<file path="src/rtl/axi_rd_data_router.sv">
// axi_rd_data_router: read-data return stage of a 2-master / 2-slave AXI
// read interconnect. Each slave keeps a FIFO of the master IDs of its
// accepted bursts. R beats from a slave are steered, with zero latency, to the
// master at the head of that FIFO. A per-master lock holds the path from the
// first beat of a burst until its RLAST handshake.
// Optional feature: define AXI_RD_RR_ARB_EN for per-master round-robin between
// slaves. Left undefined, slave 0 always wins contention.
module axi_rd_data_router #(
    parameter int DATA_WIDTH = 32,
    parameter int DEPTH      = 4
) (
    input  logic                  clkk,
    input  logic                  resett,
    input  logic                  ar_push_s0,
    input  logic                  ar_mid_s0,
    input  logic                  ar_push_s1,
    input  logic                  ar_mid_s1,
    output logic                  s0_full,
    output logic                  s1_full,
    input  logic                  S0_RVALID,
    input  logic                  S1_RVALID,
    input  logic [DATA_WIDTH-1:0] S0_RDATA,
    input  logic [DATA_WIDTH-1:0] S1_RDATA,
    input  logic [1:0]            S0_RRESP,
    input  logic [1:0]            S1_RRESP,
    input  logic                  S0_RLAST,
    input  logic                  S1_RLAST,
    output logic                  S0_RREADY,
    output logic                  S1_RREADY,
    output logic                  M0_RVALID,
    output logic                  M1_RVALID,
    output logic [DATA_WIDTH-1:0] M0_RDATA,
    output logic [DATA_WIDTH-1:0] M1_RDATA,
    output logic [1:0]            M0_RRESP,
    output logic [1:0]            M1_RRESP,
    output logic                  M0_RLAST,
    output logic                  M1_RLAST,
    input  logic                  M0_RREADY,
    input  logic                  M1_RREADY,
    output logic [1:0]            route_err
);

    localparam int PTR_W = $clog2(DEPTH);
    localparam int CNT_W = PTR_W + 1;

    typedef enum logic [1:0] {
        IDLE    = 2'd0,
        LOCK_S0 = 2'd1,
        LOCK_S1 = 2'd2
    } lock_state_t;

    // Slave-side and master-side signals gathered into indexable form
    logic [1:0]            s_vld;
    logic [1:0]            s_last;
    logic [1:0]            s_rdy;
    logic [DATA_WIDTH-1:0] s_data [2];
    logic [1:0]            s_resp [2];
    logic [1:0]            ar_push;
    logic [1:0]            ar_mid;
    logic [1:0]            m_rdy;
    logic [1:0]            m_vld;
    logic [DATA_WIDTH-1:0] m_data [2];
    logic [1:0]            m_resp [2];
    logic [1:0]            m_last;

    // Ownership FIFO status per slave
    logic [1:0] full_q;
    logic [1:0] empty;
    logic [1:0] head;
    logic [1:0] pop;
    logic [1:0] push_ok;

    // req[s][m]: slave s has a beat for master m
    logic [1:0]  req [2];
    lock_state_t state [2];
    logic [1:0]  gnt_v;
    logic [1:0]  gnt_s;
    logic [1:0]  hs;
    logic [1:0]  beat_last;
    logic [1:0]  pref;

    assign s_vld     = {S1_RVALID, S0_RVALID};
    assign s_last    = {S1_RLAST, S0_RLAST};
    assign s_data[0] = S0_RDATA;
    assign s_data[1] = S1_RDATA;
    assign s_resp[0] = S0_RRESP;
    assign s_resp[1] = S1_RRESP;
    assign ar_push   = {ar_push_s1, ar_push_s0};
    assign ar_mid    = {ar_mid_s1, ar_mid_s0};
    assign m_rdy     = {M1_RREADY, M0_RREADY};

    assign S0_RREADY = s_rdy[0];
    assign S1_RREADY = s_rdy[1];
    assign M0_RVALID = m_vld[0];
    assign M1_RVALID = m_vld[1];
    assign M0_RDATA  = m_data[0];
    assign M1_RDATA  = m_data[1];
    assign M0_RRESP  = m_resp[0];
    assign M1_RRESP  = m_resp[1];
    assign M0_RLAST  = m_last[0];
    assign M1_RLAST  = m_last[1];
    assign s0_full   = full_q[0];
    assign s1_full   = full_q[1];

    for (genvar s = 0; s < 2; s++) begin : g_own
        logic [DEPTH-1:0] mem;
        logic [PTR_W-1:0] wr_ptr;
        logic [PTR_W-1:0] rd_ptr;
        logic [CNT_W-1:0] count;
        logic [CNT_W-1:0] count_nxt;
        logic             full_r;

        assign empty[s]   = (count == '0);
        assign head[s]    = mem[rd_ptr];
        assign full_q[s]  = full_r;
        // A pop on an empty FIFO is a sunk stray beat and must not move pointers
        assign pop[s]     = s_vld[s] & s_rdy[s] & s_last[s] & ~empty[s];
        // A pop in the same cycle frees the slot, so push is allowed even when full
        assign push_ok[s] = ar_push[s] & (~full_r | pop[s]);

        // Occupancy after this cycle's push/pop
        always_comb begin
            count_nxt = count;
            case ({push_ok[s], pop[s]})
                2'b10:   count_nxt = count + CNT_W'(1);
                2'b01:   count_nxt = count - CNT_W'(1);
                default: count_nxt = count;
            endcase
        end

        // Ownership FIFO storage, pointers and registered full flag
        always_ff @(posedge clkk) begin
            if (resett) begin
                wr_ptr <= '0;
                rd_ptr <= '0;
                count  <= '0;
                full_r <= 1'b0;
            end else begin
                if (push_ok[s]) begin
                    mem[wr_ptr] <= ar_mid[s];
                    wr_ptr      <= wr_ptr + PTR_W'(1);
                end
                if (pop[s]) begin
                    rd_ptr <= rd_ptr + PTR_W'(1);
                end
                count  <= count_nxt;
                full_r <= (count_nxt == CNT_W'(DEPTH));
            end
        end
    end

`ifdef AXI_RD_RR_ARB_EN
    logic [1:0] rr_ptr;

    assign pref = rr_ptr;

    // Round-robin preference: move away from a slave once its burst completes
    always_ff @(posedge clkk) begin
        if (resett) begin
            rr_ptr <= 2'b00;
        end else begin
            for (int m = 0; m < 2; m++) begin
                if (hs[m] && beat_last[m] && (gnt_s[m] == rr_ptr[m])) begin
                    rr_ptr[m] <= ~rr_ptr[m];
                end
            end
        end
    end
`else
    assign pref = 2'b00;
`endif

    // Slave requests: valid beat with a known owner; reset masks everything
    always_comb begin
        for (int s = 0; s < 2; s++) begin
            for (int m = 0; m < 2; m++) begin
                req[s][m] = ~resett & s_vld[s] & ~empty[s] & (head[s] == 1'(m));
            end
        end
    end

    // Per-master grant: lock state restricts the source, IDLE arbitrates
    always_comb begin
        for (int m = 0; m < 2; m++) begin
            gnt_v[m] = 1'b0;
            gnt_s[m] = 1'b0;
            case (state[m])
                IDLE: begin
                    if (req[0][m] && req[1][m]) begin
                        gnt_v[m] = 1'b1;
                        gnt_s[m] = pref[m];
                    end else if (req[0][m]) begin
                        gnt_v[m] = 1'b1;
                        gnt_s[m] = 1'b0;
                    end else if (req[1][m]) begin
                        gnt_v[m] = 1'b1;
                        gnt_s[m] = 1'b1;
                    end
                end
                LOCK_S0: begin
                    gnt_v[m] = req[0][m];
                    gnt_s[m] = 1'b0;
                end
                LOCK_S1: begin
                    gnt_v[m] = req[1][m];
                    gnt_s[m] = 1'b1;
                end
                default: begin
                    gnt_v[m] = 1'b0;
                    gnt_s[m] = 1'b0;
                end
            endcase
        end
    end

    // Zero-latency R path muxing and ready return; orphan beats are sunk
    always_comb begin
        for (int m = 0; m < 2; m++) begin
            m_vld[m]     = gnt_v[m];
            m_data[m]    = gnt_v[m] ? s_data[gnt_s[m]] : '0;
            m_resp[m]    = gnt_v[m] ? s_resp[gnt_s[m]] : 2'b00;
            m_last[m]    = gnt_v[m] & s_last[gnt_s[m]];
            hs[m]        = gnt_v[m] & m_rdy[m];
            beat_last[m] = gnt_v[m] & s_last[gnt_s[m]];
        end
        for (int s = 0; s < 2; s++) begin
            s_rdy[s] = ~resett & s_vld[s] & empty[s];
            for (int m = 0; m < 2; m++) begin
                if (gnt_v[m] && (gnt_s[m] == 1'(s))) begin
                    s_rdy[s] = m_rdy[m];
                end
            end
        end
    end

    // Protocol errors: dropped push on a full FIFO, or a beat with no owner
    always_comb begin
        for (int s = 0; s < 2; s++) begin
            route_err[s] = ~resett &
                           ((ar_push[s] & full_q[s] & ~pop[s]) | (s_vld[s] & empty[s]));
        end
    end

    // Lock FSM per master; a stalled first beat also locks so the grant cannot move
    always_ff @(posedge clkk) begin
        if (resett) begin
            for (int m = 0; m < 2; m++) begin
                state[m] <= IDLE;
            end
        end else begin
            for (int m = 0; m < 2; m++) begin
                case (state[m])
                    IDLE: begin
                        if (gnt_v[m] && !(hs[m] && beat_last[m])) begin
                            state[m] <= gnt_s[m] ? LOCK_S1 : LOCK_S0;
                        end
                    end
                    LOCK_S0, LOCK_S1: begin
                        if (hs[m] && beat_last[m]) begin
                            state[m] <= IDLE;
                        end
                    end
                    default: state[m] <= IDLE;
                endcase
            end
        end
    end

endmodule

</file>
<file path="config.mk">
export PLATFORM = asap7
export DESIGN_NAME = axi_rd_data_router
export DESIGN_NICKNAME = d
export VERILOG_FILES = /design/src/rtl/axi_rd_data_router.sv
export SDC_FILE = /design/constraint.sdc
export NUM_CORES = 1
export LEC_CHECK = 0
export ABC_AREA = 1
export BUFFER_PORTS_ARGS = -buffer_cell BUFx4_ASAP7_75t_R
export CAP_MARGIN = 20
export CORE_UTILIZATION = 54
export CORNER = BC
export DETAILED_ROUTE_END_ITERATION = 10
export HOLD_SLACK_MARGIN = 3.0
export PLACE_DENSITY = 0.89
export REMOVE_ABC_BUFFERS = 1
export SYNTH_ARGS = -nofsm -noshare
export SYNTH_HDL_FRONTEND = slang
export SYNTH_SLANG_ARGS = --single-unit
</file>
<file path="constraint.sdc">
# times in ps, capacitances in fF
create_clock -name clkk -period 470 [get_ports clkk]
set_clock_uncertainty 10 [all_clocks]
set_input_delay 23.5 -clock clkk [delete_from_list [all_inputs] [get_ports clkk]]
set_output_delay 23.5 -clock clkk [all_outputs]
set_load 0.5 [all_outputs]
</file>
After elaboration in Yosys (flattened, before gate mapping)

Memories as Yosys holds them, arrays and structs flattened.
Index checks and enable logic that the tools add are counted.

Flip-flop bits (word level): 24
Memory bits (writable): 4
Input port bits: 80
Output and inout port bits: 78
Logic and storage cells: 198
Memories: 1

Add/sub/neg operators: 8
Magnitude comparators: 10
Equal/unequal tests: 10
Multiplexer cells: 82
Bitwise operators: 53
Reductions and logical operators: 24

Memories:

| memory | depth | bits a word | read ports | clocked after Yosys merged registers in | wr ports | line | source |
|---|---|---|---|---|---|---|---|
| state  | 2     | 2           | 2          | 0                                       | 2        | 75   | `lock_state_t state [2];` |

Operators with widths:

| kind                                                                         | count |
|---|---|
| 32-bit 2-to-1 mux                                                            | 8 |
| 1-bit 2-to-1 mux                                                             | 46 |
| 2-bit 2-to-1 mux                                                             | 16 |
| 1-bit AND                                                                    | 30 |
| 1-bit logical AND                                                            | 12 |
| 2-bit by 3-bit less-than comparator with 1-bit output, second input constant | 4 |
| 3-bit one-hot mux with 2 select lines                                        | 2 |
| 1-bit NOT                                                                    | 11 |
| 1-bit bitwise OR                                                             | 10 |
| 2-bit by 1-bit adder with 2-bit output, second input constant                | 4 |
| 4-bit bitwise mux                                                            | 2 |
| 2-bit by 1-bit equality test with 1-bit output, second input constant        | 4 |
| 2-bit equality test, second input constant                                   | 4 |
| 3-bit by 1-bit adder with 3-bit output, second input constant                | 2 |
| 3-bit equality test, second input constant                                   | 2 |
| 3-bit zero test                                                              | 2 |
| 1-bit one-hot mux with 3 select lines                                        | 2 |
| 3-bit OR reduction                                                           | 2 |
| 3-bit by 1-bit subtractor with 3-bit output, second input constant           | 2 |
| 1-bit binary-select mux with 2-bit select                                    | 2 |
| 1-bit demux with 2-bit select                                                | 2 |
| 2-bit by 1-bit >= comparator with 1-bit output, second input constant        | 2 |
| 2-bit >= comparator, second input constant                                   | 2 |
| 2-bit zero test                                                              | 2 |
| other kinds (6)                                                              | 12 |

Logic depth before layout (Yosys ltp)

Gate-level depths: netlist of run 1.

Depth after elaboration: 21
Gate-level depth with buffers: 16
Depth with buffers taken out: 16

Worst setup path before layout of run 1

Ideal clock, no wire load.

Kind: reg2reg
Start point: reg g_own[1].rd_ptr[0]
End point: reg g_own[1].full_r, in the netlist s1_full
Arrival time: 250.1 ps
Data required time: 444.6 ps
Setup slack: 194.5 ps
Cell stages (with the launch flop): 16
Path buffers: 1
Period minus slack after synthesis: 275.5 ps
Cell sequence: DFFHQNx1 > INVx1 > OAI21x1 > NOR2x1 > NOR2x1 > NOR2x1 > AOI21x1 > BUFx3 > OAI21x1 > OAI21x1 > AOI21x1 > NAND2x1 > NAND2x1 > XOR2x2 > NAND2x1 > NOR2x2

Cells in the longest elaborated chain, start to end: 19
Elaborated cells on any way between the ends: 34
Those cells by class: eq/ne: 3; mux: 19; bitwise: 8; reduce/logical: 4

RTL lines:

| element                                                                                        | line | source |
|---|---|---|
| start, declared                                                                                | 108  | `logic [PTR_W-1:0] rd_ptr;` |
| start signal, assigned                                                                         | 144  | `rd_ptr <= rd_ptr + PTR_W'(1);` |
| 1-bit binary-select mux with 2-bit select (*)                                                  | 114  | `assign head[s] = mem[rd_ptr];` |
| 1-bit 2-to-1 mux (implied by the code) (*)                                                     | 114  |  |
| 1-bit NOT                                                                                      | 177  | `req[s][m] = ~resett & s_vld[s] & ~empty[s] & (head[s] == 1'(m));` |
| 1-bit AND                                                                                      | 177  |  |
| 1-bit 2-to-1 mux                                                                               | 195  | `end else if (req[1][m]) begin` |
| 1-bit 2-to-1 mux                                                                               | 192  | `end else if (req[0][m]) begin` |
| 1-bit 2-to-1 mux                                                                               | 189  | `if (req[0][m] && req[1][m]) begin` |
| 1-bit one-hot mux with 3 select lines or 1-bit one-hot mux with 2 select lines (tied branches) | 187  | `case (state[m])` |
| 1-bit logical AND                                                                              | 229  | `if (gnt_v[m] && (gnt_s[m] == 1'(s))) begin` |
| 1-bit 2-to-1 mux                                                                               | 229  |  |
| 1-bit 2-to-1 mux (*)                                                                           | 229  |  |
| 1-bit AND (*) (3 in a row)                                                                     | 117  | `assign pop[s] = s_vld[s] & s_rdy[s] & s_last[s] & ~empty[s];` |
| 1-bit bitwise OR                                                                               | 119  | `assign push_ok[s] = ar_push[s] & (~full_r \| pop[s]);` |
| 1-bit AND                                                                                      | 119  |  |
| 2-bit by 1-bit equality test with 1-bit output or 2-bit equality test (tied branches)          | 124  | `case ({push_ok[s], pop[s]})` |
| 3-bit one-hot mux with 2 select lines (*)                                                      | 124  |  |
| 3-bit equality test (*)                                                                        | 147  | `full_r <= (count_nxt == CNT_W'(DEPTH));` |
| end signal, assigned                                                                           | 147  |  |
| end, declared                                                                                  | 111  | `logic full_r;` |

Mark *: on every way between the ends. The rest lies on a longest branch, timed or not. The select of a mux whose other input is x is not followed.
A chain may end at the register's enable or synchronous reset.

Worst setup path in the final report of run 1

Start point: reg g_own[1].count[1]
End point: out M1_RDATA[2]

Cells in the longest elaborated chain, start to end: 13
Elaborated cells on any way between the ends: 17
Those cells by class: mux: 11; bitwise: 4; reduce/logical: 2

RTL lines:

| element                                              | line | source |
|---|---|---|
| start, declared                                      | 109  | `logic [CNT_W-1:0] count;` |
| start signal, assigned                               | 146  | `count <= count_nxt;` |
| 3-bit zero test (*)                                  | 113  | `assign empty[s] = (count == '0);` |
| 1-bit NOT (*)                                        | 177  |  |
| 1-bit AND (*) (2 in a row)                           | 177  |  |
| 1-bit 2-to-1 mux                                     | 195  |  |
| 1-bit 2-to-1 mux                                     | 192  |  |
| 1-bit 2-to-1 mux                                     | 189  |  |
| 1-bit one-hot mux with 2 select lines                | 187  |  |
| 1-bit NOT with 2-bit output (implied by the code)    | 220  | `m_data[m] = gnt_v[m] ? s_data[gnt_s[m]] : '0;` |
| 32-bit 2-to-1 mux (implied by the code) (3 in a row) | 220  |  |
| 32-bit 2-to-1 mux (*)                                | 220  |  |
| end, declared                                        | 33   | `output logic [DATA_WIDTH-1:0] M1_RDATA,` |

Marks and branches as above.

==> reports/metrics.yaml, run 1 <==
status:
  status: "finished, final reports clean"
cts:
  cts.path.max_buffers: 2
  insertion_delay_ps: 41
  cts.sinks: 28
  cts_max_level: 1
  clkTransAtPathRegs_ps: 41
  cts_buffers: 3
  cts_setup_buffers: 0
  ctsRootBufferMaster: "BUFx2"
  cts_tree: "built"
global_route:
  grt_max_degree: 40
  global_route.usage.m2_pct: 26.3
  grt_util_m3_pct: 25.1
  grt-ovfl-total: 0
  grt_use_m4_pct: 4.38
  grt_use_total_pct: 12.0
  grt_pass1_wl_mm: 1.97
  grt_pass1_vias: 4122
  busiest_layer: "M2"
route:
  drc: 0
  drt-wirelength-per-cell_um: 2.02
  drt_iter0_markers: 74
  ant_nets: 0
  vias_per_cell: 6.86
  num_vias: 4270
  wl_mm: 1.26
  firstDrtPassIters: 6
placement:
  gp_routability_congestion: 0.546
  port_buffers: 157
  pre_cts_slack_ps: 143
  placed_cells: 615
  hpwl_mm: 1.04
final_layout:
  ff_latch_area_um2: 8.16
  fin_util_pct: 76.5
  multi_input_comb_area_um2: 33.3
  fin_cells: 622
  n_fill_cell: 481
  layout-drive-gt1-share_pct: 61.7
  syn_to_final_growth_pct: 36.8
  fin_nets: 637
  antenna_cells: 0
power:
  power_switching_share_pct: 36.3
  seqPwrFrac_pct: 31.9
  peakVddDrop_v: 0.00217
  pwr-share-comb_pct: 58.4
  power_density_nw_per_um2: 6490
  p_int_mw: 0.257
  p_leak_nw: 46.5
  finalPower_mw: 0.404
  switching_power_mw: 0.146
  clockPowerShare_pct: 9.7
worst_setup_path:
  rr_worst_depth: 13
  path_cells: "NAND3x1 > AND3x1 > NAND2x1 > OA21x2 > INVx1 > BUFx3 > OA21x2 > OA21x2 > BUFx4"
  path_max_fanout: 23
  cp_slowest_stage_delay_ps: 57
  critPathRequiredTime_ps: 437
  crit_path_end_kind: "output port"
  critPathMostFrequentCell: "OA21x2"
  start_kind: "flop"
  critPathKind: "flop to output port"
  slowest_stage: "DFFHQNx1"
  arrival_ps: 327
logic_synthesis:
  ys_ff_latch: 28
  yosys-top-cells-count: "OA21x2 (142), NOR2x1 (35), INVx1 (33), NAND2x1 (30), DFFHQNx1 (28)"
  syn_area_per_cell_um2: 0.110
  ys_seq_area_share_pct: 17.9
  synth_top_area_share_pct: 31.8
  syn_area_um2: 45.5
  yosysTopAreaCell: "OA21x2"
  async_flop_share_pct: 0
  synthTopCellsByArea: "OA21x2 (32%), DFFHQNx1 (18%), NOR2x1 (6.7%)"
  synth_ff_type: "DFFHQNx1"
  synth_most_common_cell: "OA21x2"
  yosys_warnings: 1
  netlist_instances: 413
  netlist-cell-type-count: 27
timing:
  timing.final.crit_share_pct: 76.7
  rsz0062_at_grt: "no"
  fin_crit_ps: 361
  setup_tns_ps: 0
  slew_headroom_pct: 63.1
  setup_ws_ps: 109
  setup_viol: 0
  worstMarginPinSlew_ps: 118
  clock.fmax_mhz: 2770
  maxSlewViolCount: 0
  finalHoldViolations: 0
floorplanning:
  fp-row-count: 33
  core_area_um2: 81.3
  die_x_um: 11.2
  initial_core_util_pct: 56.0
  die_h_um: 11.2
  io_pins: 158
  dieArea_um2: 125
job:
  maxCapViolations: 0
hold_path:
  hold_class: "input port to flop"
  hold_depth: 3
-- cell families (layout without fill, tap and decap cells) --
kind of cell	after synthesis	count (layout)	share of synthesized area, %
AOI/OAI and AO/OA	201	201	46.4
xor gates and xnor gates	4	4	1.41
buffers and inverters	66	209	8.91
DFF	28	28	17.9
and+or+nand+nor	114	114	25.3
-- through the flow --
step | instance area [um^2] | hold WS, ps
floorplan | 43.3 | 8.23
global placement | 61.7 | 30.2
detailed placement | 61.7 | 30.6
CTS | 62.2 | 4.18
global route | 62.2 | 4.25
finish | 62.2 | 4.23
-- layer usage --
| metal | part of all wire (%) | routed length, um |
|---|---|---|
| M2 | 35 | 436 |
| M3 | 48 | 598 |
| M4 | 14 | 174 |
| M5 | 3.7 | 47 |
| M6 | 0 | 0 |
| M7 | 0 | 0 |
-- cell usage in the layout (no fill, tap or decap), types with 8 or more instances in the layout --
cell type,n
NAND3x1,8
OA21x2,142
INVx1,33
AND3x1,15
DFFHQNx1,28
AOI21x1,15
NOR2x1,35
BUFx4,157
OAI21x1,26
AO21x1,13
NAND2x1,30
NOR2x2,8
-- flip-flops by register name, indices dropped and copies added, names as in the netlist --
register / flops
g_own.count: 6
g_own.mem: 8
g_own.rd_ptr: 4
g_own.wr_ptr: 4
s0_full: 1
s1_full: 1
state: 4
-- worst max-delay path, delay by kind of cell (launching register included) --
family,cells,cell delay [ps]
buffers and inverters,3,105
AOI/OAI and AO/OA,3,50
DFF,1,57
and+or+nand+nor,3,68
-- timing repair --
action                                 4_1_cts  5_1_grt
endpoints found under the hold margin       12        0
hold buffers                                 3        0
gates resized for setup                      0        0
-- final timing paths --
| path | start | to | slack [ps] |
|---|---|---|---|
| min reg2reg | g_own[1].wr_ptr[1]$_SDFFE_PP0P_ | g_own[1].wr_ptr[1]$_SDFFE_PP0P_ | 32 |
| min | ar_mid_s0 | g_own[0].mem[0]$_DFFE_PP_ | 4 |
| max reg2reg | g_own[1].rd_ptr[0]$_SDFFE_PP0P_ | state[1][0]$_SDFFE_PP0P_ | 150 |
| max | g_own[1].count[1]$_SDFF_PP0_ | M1_RDATA[2] | 109 |
-- power by group through the flow --
stage | logic, mW | registers [mW] | clock network [mW]
2_1_floorplan | 0.159 | 0.130 | 0
3_3_place_gp | 0.232 | 0.132 | 0
3_5_place_dp | 0.235 | 0.132 | 0
4_1_cts | 0.235 | 0.129 | 0.0390
5_1_grt | 0.245 | 0.130 | 0.0407
6_report | 0.236 | 0.129 | 0.0391
-- layout make-up --
cell class | count | share of cell area, %
inverters | 40 | 3.02
clock buffers | 3 | 0.351
flip-flops and latches | 28 | 13.1
clock inverters | 1 | 0.117
well taps | 66 | 3.09
repair buffers | 165 | 26.8
multi-input cells | 319 | 53.5
Note: power is estimated with default switching activity, not from simulation.
==> inputs of run 2 (changes only) <==
Settings changed: CORE_UTILIZATION 54 to 45, PLACE_DENSITY 0.89 to 0.79.
Clock period 470 ps to 320 ps, I/O delays scaled along.
==> reports/metrics.yaml, run 2 (synthesis gave the netlist of run 1 again) <==
status:
  status: "finished, final reports clean"  # unchanged
power:
  p_int_mw: 0.387  # was 0.257 mW
  peakVddDrop_v: 0.00319  # was 0.00217 V
  power_density_nw_per_um2: 9420  # was 6490 nW/um^2
  seqPwrFrac_pct: 31.5  # was 31.9%
  switching_power_mw: 0.215  # was 0.146 mW
  pwr-share-comb_pct: 58.2  # was 58.4%
  power_switching_share_pct: 35.8  # was 36.3%
  clockPowerShare_pct: 10.4  # was 9.7%
  p_leak_nw: 48.5  # was 46.5 nW
floorplanning:
  initial_core_util_pct: 46.9  # was 56.0%
  die_h_um: 12.1  # was 11.2 um
  io_pins: 158  # unchanged
  dieArea_um2: 145  # was 125 um^2
  core_area_um2: 97.1  # was 81.3 um^2
  die_x_um: 12.1  # was 11.2 um
  fp-row-count: 36  # was 33
final_layout:
  final_common_cell: "BUFx4"  # unchanged
  reg.largest.list: "g_own.mem (8), g_own.count (6)"  # unchanged
  syn_to_final_growth_pct: 40.4  # was 36.8%
  largest_register_ffs: 8  # unchanged
  design_area_um2: 63.9  # was 62.2 um^2
  regMostFlops: "g_own.mem"  # unchanged
  n_fill_cell: 554  # was 481
  antenna_cells: 0  # unchanged
  layout-drive-gt1-share_pct: 63.4  # was 61.7%
  fin_nets: 652  # was 637
  fin_util_pct: 65.8  # was 76.5%
  final_cell_mix: "BUFx4 (157), OA21x2 (142), NOR2x1 (35), INVx1 (33), NAND2x1 (30)"  # unchanged
  fin_cells: 643  # was 622
cts:
  cts.sinks: 28  # unchanged
  insertion_delay_ps: 40  # was 41 ps
  cts_max_level: 1  # unchanged
  clkTransAtPathRegs_ps: 37  # was 41 ps
  cts.path.max_buffers: 2  # unchanged
  cts_buffers: 3  # unchanged
  cts_tree: "built"  # unchanged
  ctsRootBufferMaster: "BUFx2"  # unchanged
route:
  drt-wirelength-per-cell_um: 1.99  # was 2.02 um
  wl_mm: 1.28  # was 1.26 mm
  drt_iter0_markers: 56  # was 74
  firstDrtPassIters: 2  # was 6
  num_vias: 4376  # was 4,270
  ant_nets: 0  # unchanged
  drc: 0  # unchanged
  vias_per_cell: 6.81  # was 6.86
worst_setup_path:
  critPathRequiredTime_ps: 294  # was 437 ps
  arrival_ps: 285  # was 327 ps
  path_max_fanout: 30  # was 23
  critPathKind: "flop to output port"  # unchanged
  start_kind: "flop"  # unchanged
  crit_path_end_kind: "output port"  # unchanged
global_route:
  grt_util_m3_pct: 19.1  # was 25.1%
  grt-ovfl-total: 0  # unchanged
  grt_pass1_vias: 4040  # was 4,122
  grt_use_total_pct: 10.3  # was 12.0%
  grt_max_degree: 36  # was 40
  global_route.usage.m2_pct: 26.0  # was 26.3%
  busiest_layer: "M2"  # unchanged
  grt_pass1_wl_mm: 2.00  # was 1.97 mm
  grt_use_m4_pct: 3.29  # was 4.38%
placement:
  placed_cells: 626  # was 615
  hpwl_mm: 1.03  # was 1.04 mm
  port_buffers: 157  # unchanged
  gp_routability_congestion: 0.540  # was 0.546
  pre_cts_slack_ps: 29.0  # was 143 ps
  placed_area_um2: 62.3  # was 61.7 um^2
timing:
  rsz0062_at_grt: "no"  # unchanged
  setup_ws_ps: 8.74  # was 109 ps
  fin_crit_ps: 311
  slew_headroom_pct: 83.2  # was 63.1%
  maxSlewViolCount: 0  # unchanged
  clock.fmax_mhz: 3210
  timing.final.crit_share_pct: 97.3
  setup_viol: 0  # unchanged
  finalHoldViolations: 0  # unchanged
  setup_tns_ps: 0  # unchanged
  worstMarginPinSlew_ps: 53.8  # was 118 ps
hold_path:
  hold_class: "input port to flop"  # unchanged
job:
  maxCapViolations: 0  # unchanged
run 2: area by class of cell:
class | count | area, um^2 | area share (%)
clock buffers | 4 | 0.335 | 0.525
inverters | 40 | 1.88 | 2.94
multi-input cells | 319 | 33.3 | 52.1
flip-flops and latches | 28 | 8.22 | 12.9
well taps | 72 | 2.10 | 3.29
repair buffers | 180 | 18.1 | 28.3
run 2: stage by stage:
step                hold slack (ps)  power [mW]
finish                         7.85       0.602
floorplan                     0.734       0.424
global placement               29.3       0.537
detailed placement             29.6       0.540
CTS                            7.01       0.602
global route                   8.49       0.621
run 2: critical path: stages (launching register included):
cell      delay, ps
DFFHQNx1         48
INVx1            18
OAI21x1          15
NOR2x1           11
NOR2x1           12
NAND2x1          18
NOR2x2           12
AOI21x1          17
INVx2            17
BUFx6f           23
OA21x2           25
BUFx4            18
run 2: power by group through the flow:
stage               Combinational (mW)  Sequential [mW]  Clock, mW
floorplan                        0.233            0.191          0
global placement                 0.343            0.194          0
detailed placement               0.346            0.194          0
CTS                              0.349            0.189     0.0637
global route                     0.364            0.191     0.0665
finish                           0.350            0.190     0.0623
run 2: path summary, 6_finish.rpt:
check	startpoint	end	slack, ps	depth (start not counted)
worst max-delay path	g_own[1].rd_ptr[0]$_SDFFE_PP0P_	M1_RDATA[11]	9	11
worst min-delay path	M1_RREADY	state[1][0]$_SDFFE_PP0P_	8	5
worst max register to register	g_own[0].rd_ptr[1]$_SDFFE_PP0P_	state[0][0]$_SDFFCE_PP0P_	29	13
worst min register to register	g_own[1].wr_ptr[1]$_SDFFE_PP0P_	g_own[1].wr_ptr[1]$_SDFFE_PP0P_	32	1
run 2: layer usage:
layer / share of wire (%) / up-vias / wire length [um]
M5: 2.5 / 0 / 32
M1: - / 1727 / -
M4: 12 / 42 / 151
M6: 0 / 0 / 0
M7: 0 / - / 0
M2: 42 / 2319 / 532
M3: 44 / 288 / 562
run 2: timing repair:
item                                    4_1_cts  5_1_grt
hold buffers                                  8        0
endpoints found under the setup margin       24       35
pin swaps                                     0        1
gates cloned                                  0        0
gates resized for setup                       1       10
setup buffers                                 0        5
hold endpoints to repair                     21        0
==> inputs of run 3 (changes only) <==
Settings changed: ABC_AREA 1 to unset, CORE_UTILIZATION 45 to 46, PLACE_DENSITY 0.79 to 0.8.
==> reports/metrics.yaml, run 3 <==
route:
  ant_nets: 0  # unchanged
  drc: 0  # unchanged
  drt-wirelength-per-cell_um: 2.02  # was 1.99 um
  vias_per_cell: 6.72  # was 6.81
  drt_iter0_markers: 101  # was 56
  firstDrtPassIters: 4  # was 2
  num_vias: 4665  # was 4,376
  wl_mm: 1.40  # was 1.28 mm
final_layout:
  fin_nets: 701  # was 652
  antenna_cells: 0  # unchanged
  final_cell_mix: "BUFx4 (157), AND2x2 (156), AO21x1 (50), OA21x2 (47), INVx1 (26)"  # was BUFx4 (157), OA21x2 (142), NOR2x1 (35), INVx1 (33), NAND2x1 (30)
  reg.largest.list: "g_own.mem (8), g_own.count (6)"  # unchanged
  final_common_cell: "BUFx4"  # unchanged
  n_fill_cell: 568  # was 554
  layout-drive-gt1-share_pct: 67.3  # was 63.4%
  syn_to_final_growth_pct: 37.5  # was 40.4%
  largest_register_ffs: 8  # unchanged
  regMostFlops: "g_own.mem"  # unchanged
  fin_cells: 694  # was 643
power:
  power_density_nw_per_um2: 9460  # was 9420 nW/um^2
  seqPwrFrac_pct: 29.7  # was 31.5%
  power_switching_share_pct: 35.5  # was 35.8%
  peakVddDrop_v: 0.00292  # was 0.00319 V
  p_leak_nw: 52.1  # was 48.5 nW
  pwr-share-comb_pct: 61.0  # was 58.2%
  finalPower_mw: 0.631  # was 0.602 mW
  switching_power_mw: 0.224  # was 0.215 mW
  p_int_mw: 0.407  # was 0.387 mW
  clockPowerShare_pct: 9.2  # was 10.4%
logic_synthesis:
  ys_ff_latch: 28  # unchanged
  synthTopCellsByArea: "AND2x2 (28%), DFFHQNx1 (17%), OA21x2 (9.7%)"  # was OA21x2 (32%), DFFHQNx1 (18%), NOR2x1 (6.7%)
  syn_area_per_cell_um2: 0.104  # was 0.110 um^2
  netlist-cell-type-count: 35  # was 27
  synth_most_common_cell: "AND2x2"  # was OA21x2
  netlist_instances: 465  # was 413
  async_flop_share_pct: 0  # unchanged
  yosys-top-cells-count: "AND2x2 (156), AO21x1 (51), OA21x2 (46), DFFHQNx1 (28), INVx1 (26)"  # was OA21x2 (142), NOR2x1 (35), INVx1 (33), NAND2x1 (30), DFFHQNx1 (28)
  synth_top_area_share_pct: 28.1  # was 31.8%
  yosys_warnings: 1  # unchanged
  yosysTopAreaCell: "AND2x2"  # was OA21x2
  syn_area_um2: 48.5  # was 45.5 um^2
  synth_ff_type: "DFFHQNx1"  # unchanged
  ys_seq_area_share_pct: 16.8  # was 17.9%
global_route:
  grt-ovfl-total: 0  # unchanged
  grt_use_total_pct: 10.8  # was 10.3%
  grt_max_degree: 38  # was 36
  grt_pass1_wl_mm: 2.16  # was 2.00 mm
  grt_pass1_vias: 4254  # was 4,040
worst_setup_path:
  crit_path_end_kind: "output port"  # unchanged
  critPathMostFrequentCell: "AND2x2"  # was NOR2x1
  critPathRequiredTime_ps: 294  # about the same
  start_kind: "flop"  # unchanged
  critPathKind: "flop to output port"  # unchanged
  cp_slowest_stage_delay_ps: 67  # was 48 ps
  path_cells: "AND2x2 > AO22x1 > AO21x2 > OAI21x1 > BUFx6f > AND2x2 > OA21x2 > BUFx4"  # was INVx1 > OAI21x1 > NOR2x1 > NOR2x1 > NAND2x1 > NOR2x2 > AOI21x1 > INVx2 > BUFx6f > OA21x2 > BUFx4
  arrival_ps: 291  # was 285 ps
  path_max_fanout: 35  # was 30
  slowest_stage: "DFFHQNx1"  # unchanged
placement:
  port_buffers: 157  # unchanged
  gp_routability_congestion: 0.562  # was 0.540
  hpwl_mm: 1.09  # was 1.03 mm
  placed_cells: 671  # was 626
timing:
  rsz0062_at_grt: "no"  # unchanged
  fin_crit_ps: 317  # was 311 ps
  setup_tns_ps: 0  # unchanged
  setup_viol: 0  # unchanged
  maxSlewViolCount: 0  # unchanged
  worstMarginPinSlew_ps: 74.6  # was 53.8 ps
  timing.final.crit_share_pct: 99.1  # was 97.3%
  slew_headroom_pct: 76.7  # was 83.2%
  clock.fmax_mhz: 3150  # was 3210 MHz
  finalHoldViolations: 0  # unchanged
floorplanning:
  initial_core_util_pct: 47.6  # was 46.9%
  die_x_um: 12.3  # was 12.1 um
  fp-row-count: 37  # was 36
  io_pins: 158  # unchanged
  dieArea_um2: 151  # was 145 um^2
  core_area_um2: 102  # was 97.1 um^2
  die_h_um: 12.3  # was 12.1 um
cts:
  cts_tree: "built"  # unchanged
  cts.sinks: 28  # unchanged
  cts.path.max_buffers: 2  # unchanged
  insertion_delay_ps: 40  # about the same
  cts_buffers: 3  # unchanged
  ctsRootBufferMaster: "BUFx2"  # unchanged
  clkTransAtPathRegs_ps: 38  # was 37 ps
  cts_max_level: 1  # unchanged
status:
  status: "finished, final reports clean"  # unchanged
job:
  maxCapViolations: 0  # unchanged
hold_path:
  hold_class: "input port to flop"  # unchanged
run 3: cell types whose count changed after synthesis, sizes merged, moves of 13 or more:
| cell | delta |
|---|---|
| OAI21 | -13 |
| AND2 | +149 |
| AO21 | +38 |
| NOR2 | -36 |
| OA21 | -96 |
| INV | -13 |
| NAND2 | -15 |
run 3: worst max-delay path, delay by kind of cell, from the launching register on:
family	cells	cell delay, ps
AO/OA/AOI/OAI	4	81
flip-flops	1	67
buffers and inverters	2	37
AND/OR/NAND/NOR	2	49
run 3: power groups by stage:
stage	Sequential [mW]	Clock [mW]	Combinational, mW
global route	0.189	0.0631	0.400
finish	0.188	0.0583	0.385
floorplan	0.191	0	0.257
global placement	0.192	0	0.369
CTS	0.188	0.0590	0.380
detailed placement	0.193	0	0.372
run 3: layout make-up:
type | count | area [um^2] | share of cell area [%]
Tap cell | 74 | 2.16 | 3.23
Inverter | 27 | 1.22 | 1.84
Sequential cell | 28 | 8.22 | 12.3
Clock buffer | 3 | 0.219 | 0.328
Clock inverter | 1 | 0.0729 | 0.109
Multi-Input combinational cell | 378 | 36.5 | 54.8
Timing Repair Buffer | 183 | 18.3 | 27.4
run 3: routing by layer:
metal,routed length (um),up-vias,global-route usage (%)
M3,621,339,20.4
M2,568,2392,27.2
M6,0,0,0
M4,171,49,3.14
M5,38,0,2.01
M1,-,1885,-
M7,0,-,0
run 3: repair_timing:
action / in CTS / in global routing
setup endpoints to repair: 69 / 68
endpoints found under the hold margin: 18 / 0
resized for setup: 7 / 6
gates cloned: 1 / 0
setup buffers: 2 / 6
hold buffers: 10 / 0
run 3: kinds of logic (layout without fill, tap and decap cells):
family,Yosys count,after routing,synth area share [%]
AOI/OAI and AO/OA,138,139,29.8
buffers and inverters,60,214,8.14
and+or+nand+nor,235,235,43.9
xor gates and xnor gates,4,4,1.32
DFF,28,28,16.8
run 3: final timing paths:
path,cells past startpoint,from,slack [ps],end
worst max-delay path,8,state[1][1]$_SDFFE_PP0P_,3,M1_RDATA[28]
worst min-delay path,4,resett,7,g_own[1].count[1]$_SDFF_PP0_
worst max register to register,8,g_own[0].count[1]$_SDFF_PP0_,41,g_own[1].wr_ptr[1]$_SDFFE_PP0P_
worst min register to register,1,g_own[1].mem[1]$_DFFE_PP_,29,g_own[1].mem[1]$_DFFE_PP_
run 3: metrics by stage:
| stage | worst slack (ps) | instance area (um^2) | hold slack, ps | utilization [%] |
|---|---|---|---|---|
| after floorplan | 29.1 | 45.8 | 0.734 | - |
| after global placement | 31.3 | 64.7 | 26.8 | 63.4 |
| after detailed placement | 27.0 | 64.7 | 27.0 | 63.4 |
| after CTS | 1.43 | 66.1 | 6.74 | 64.9 |
| after global routing | 0.561 | 66.7 | 5.91 | 65.5 |
| final | 2.76 | 66.7 | 6.84 | 65.5 |
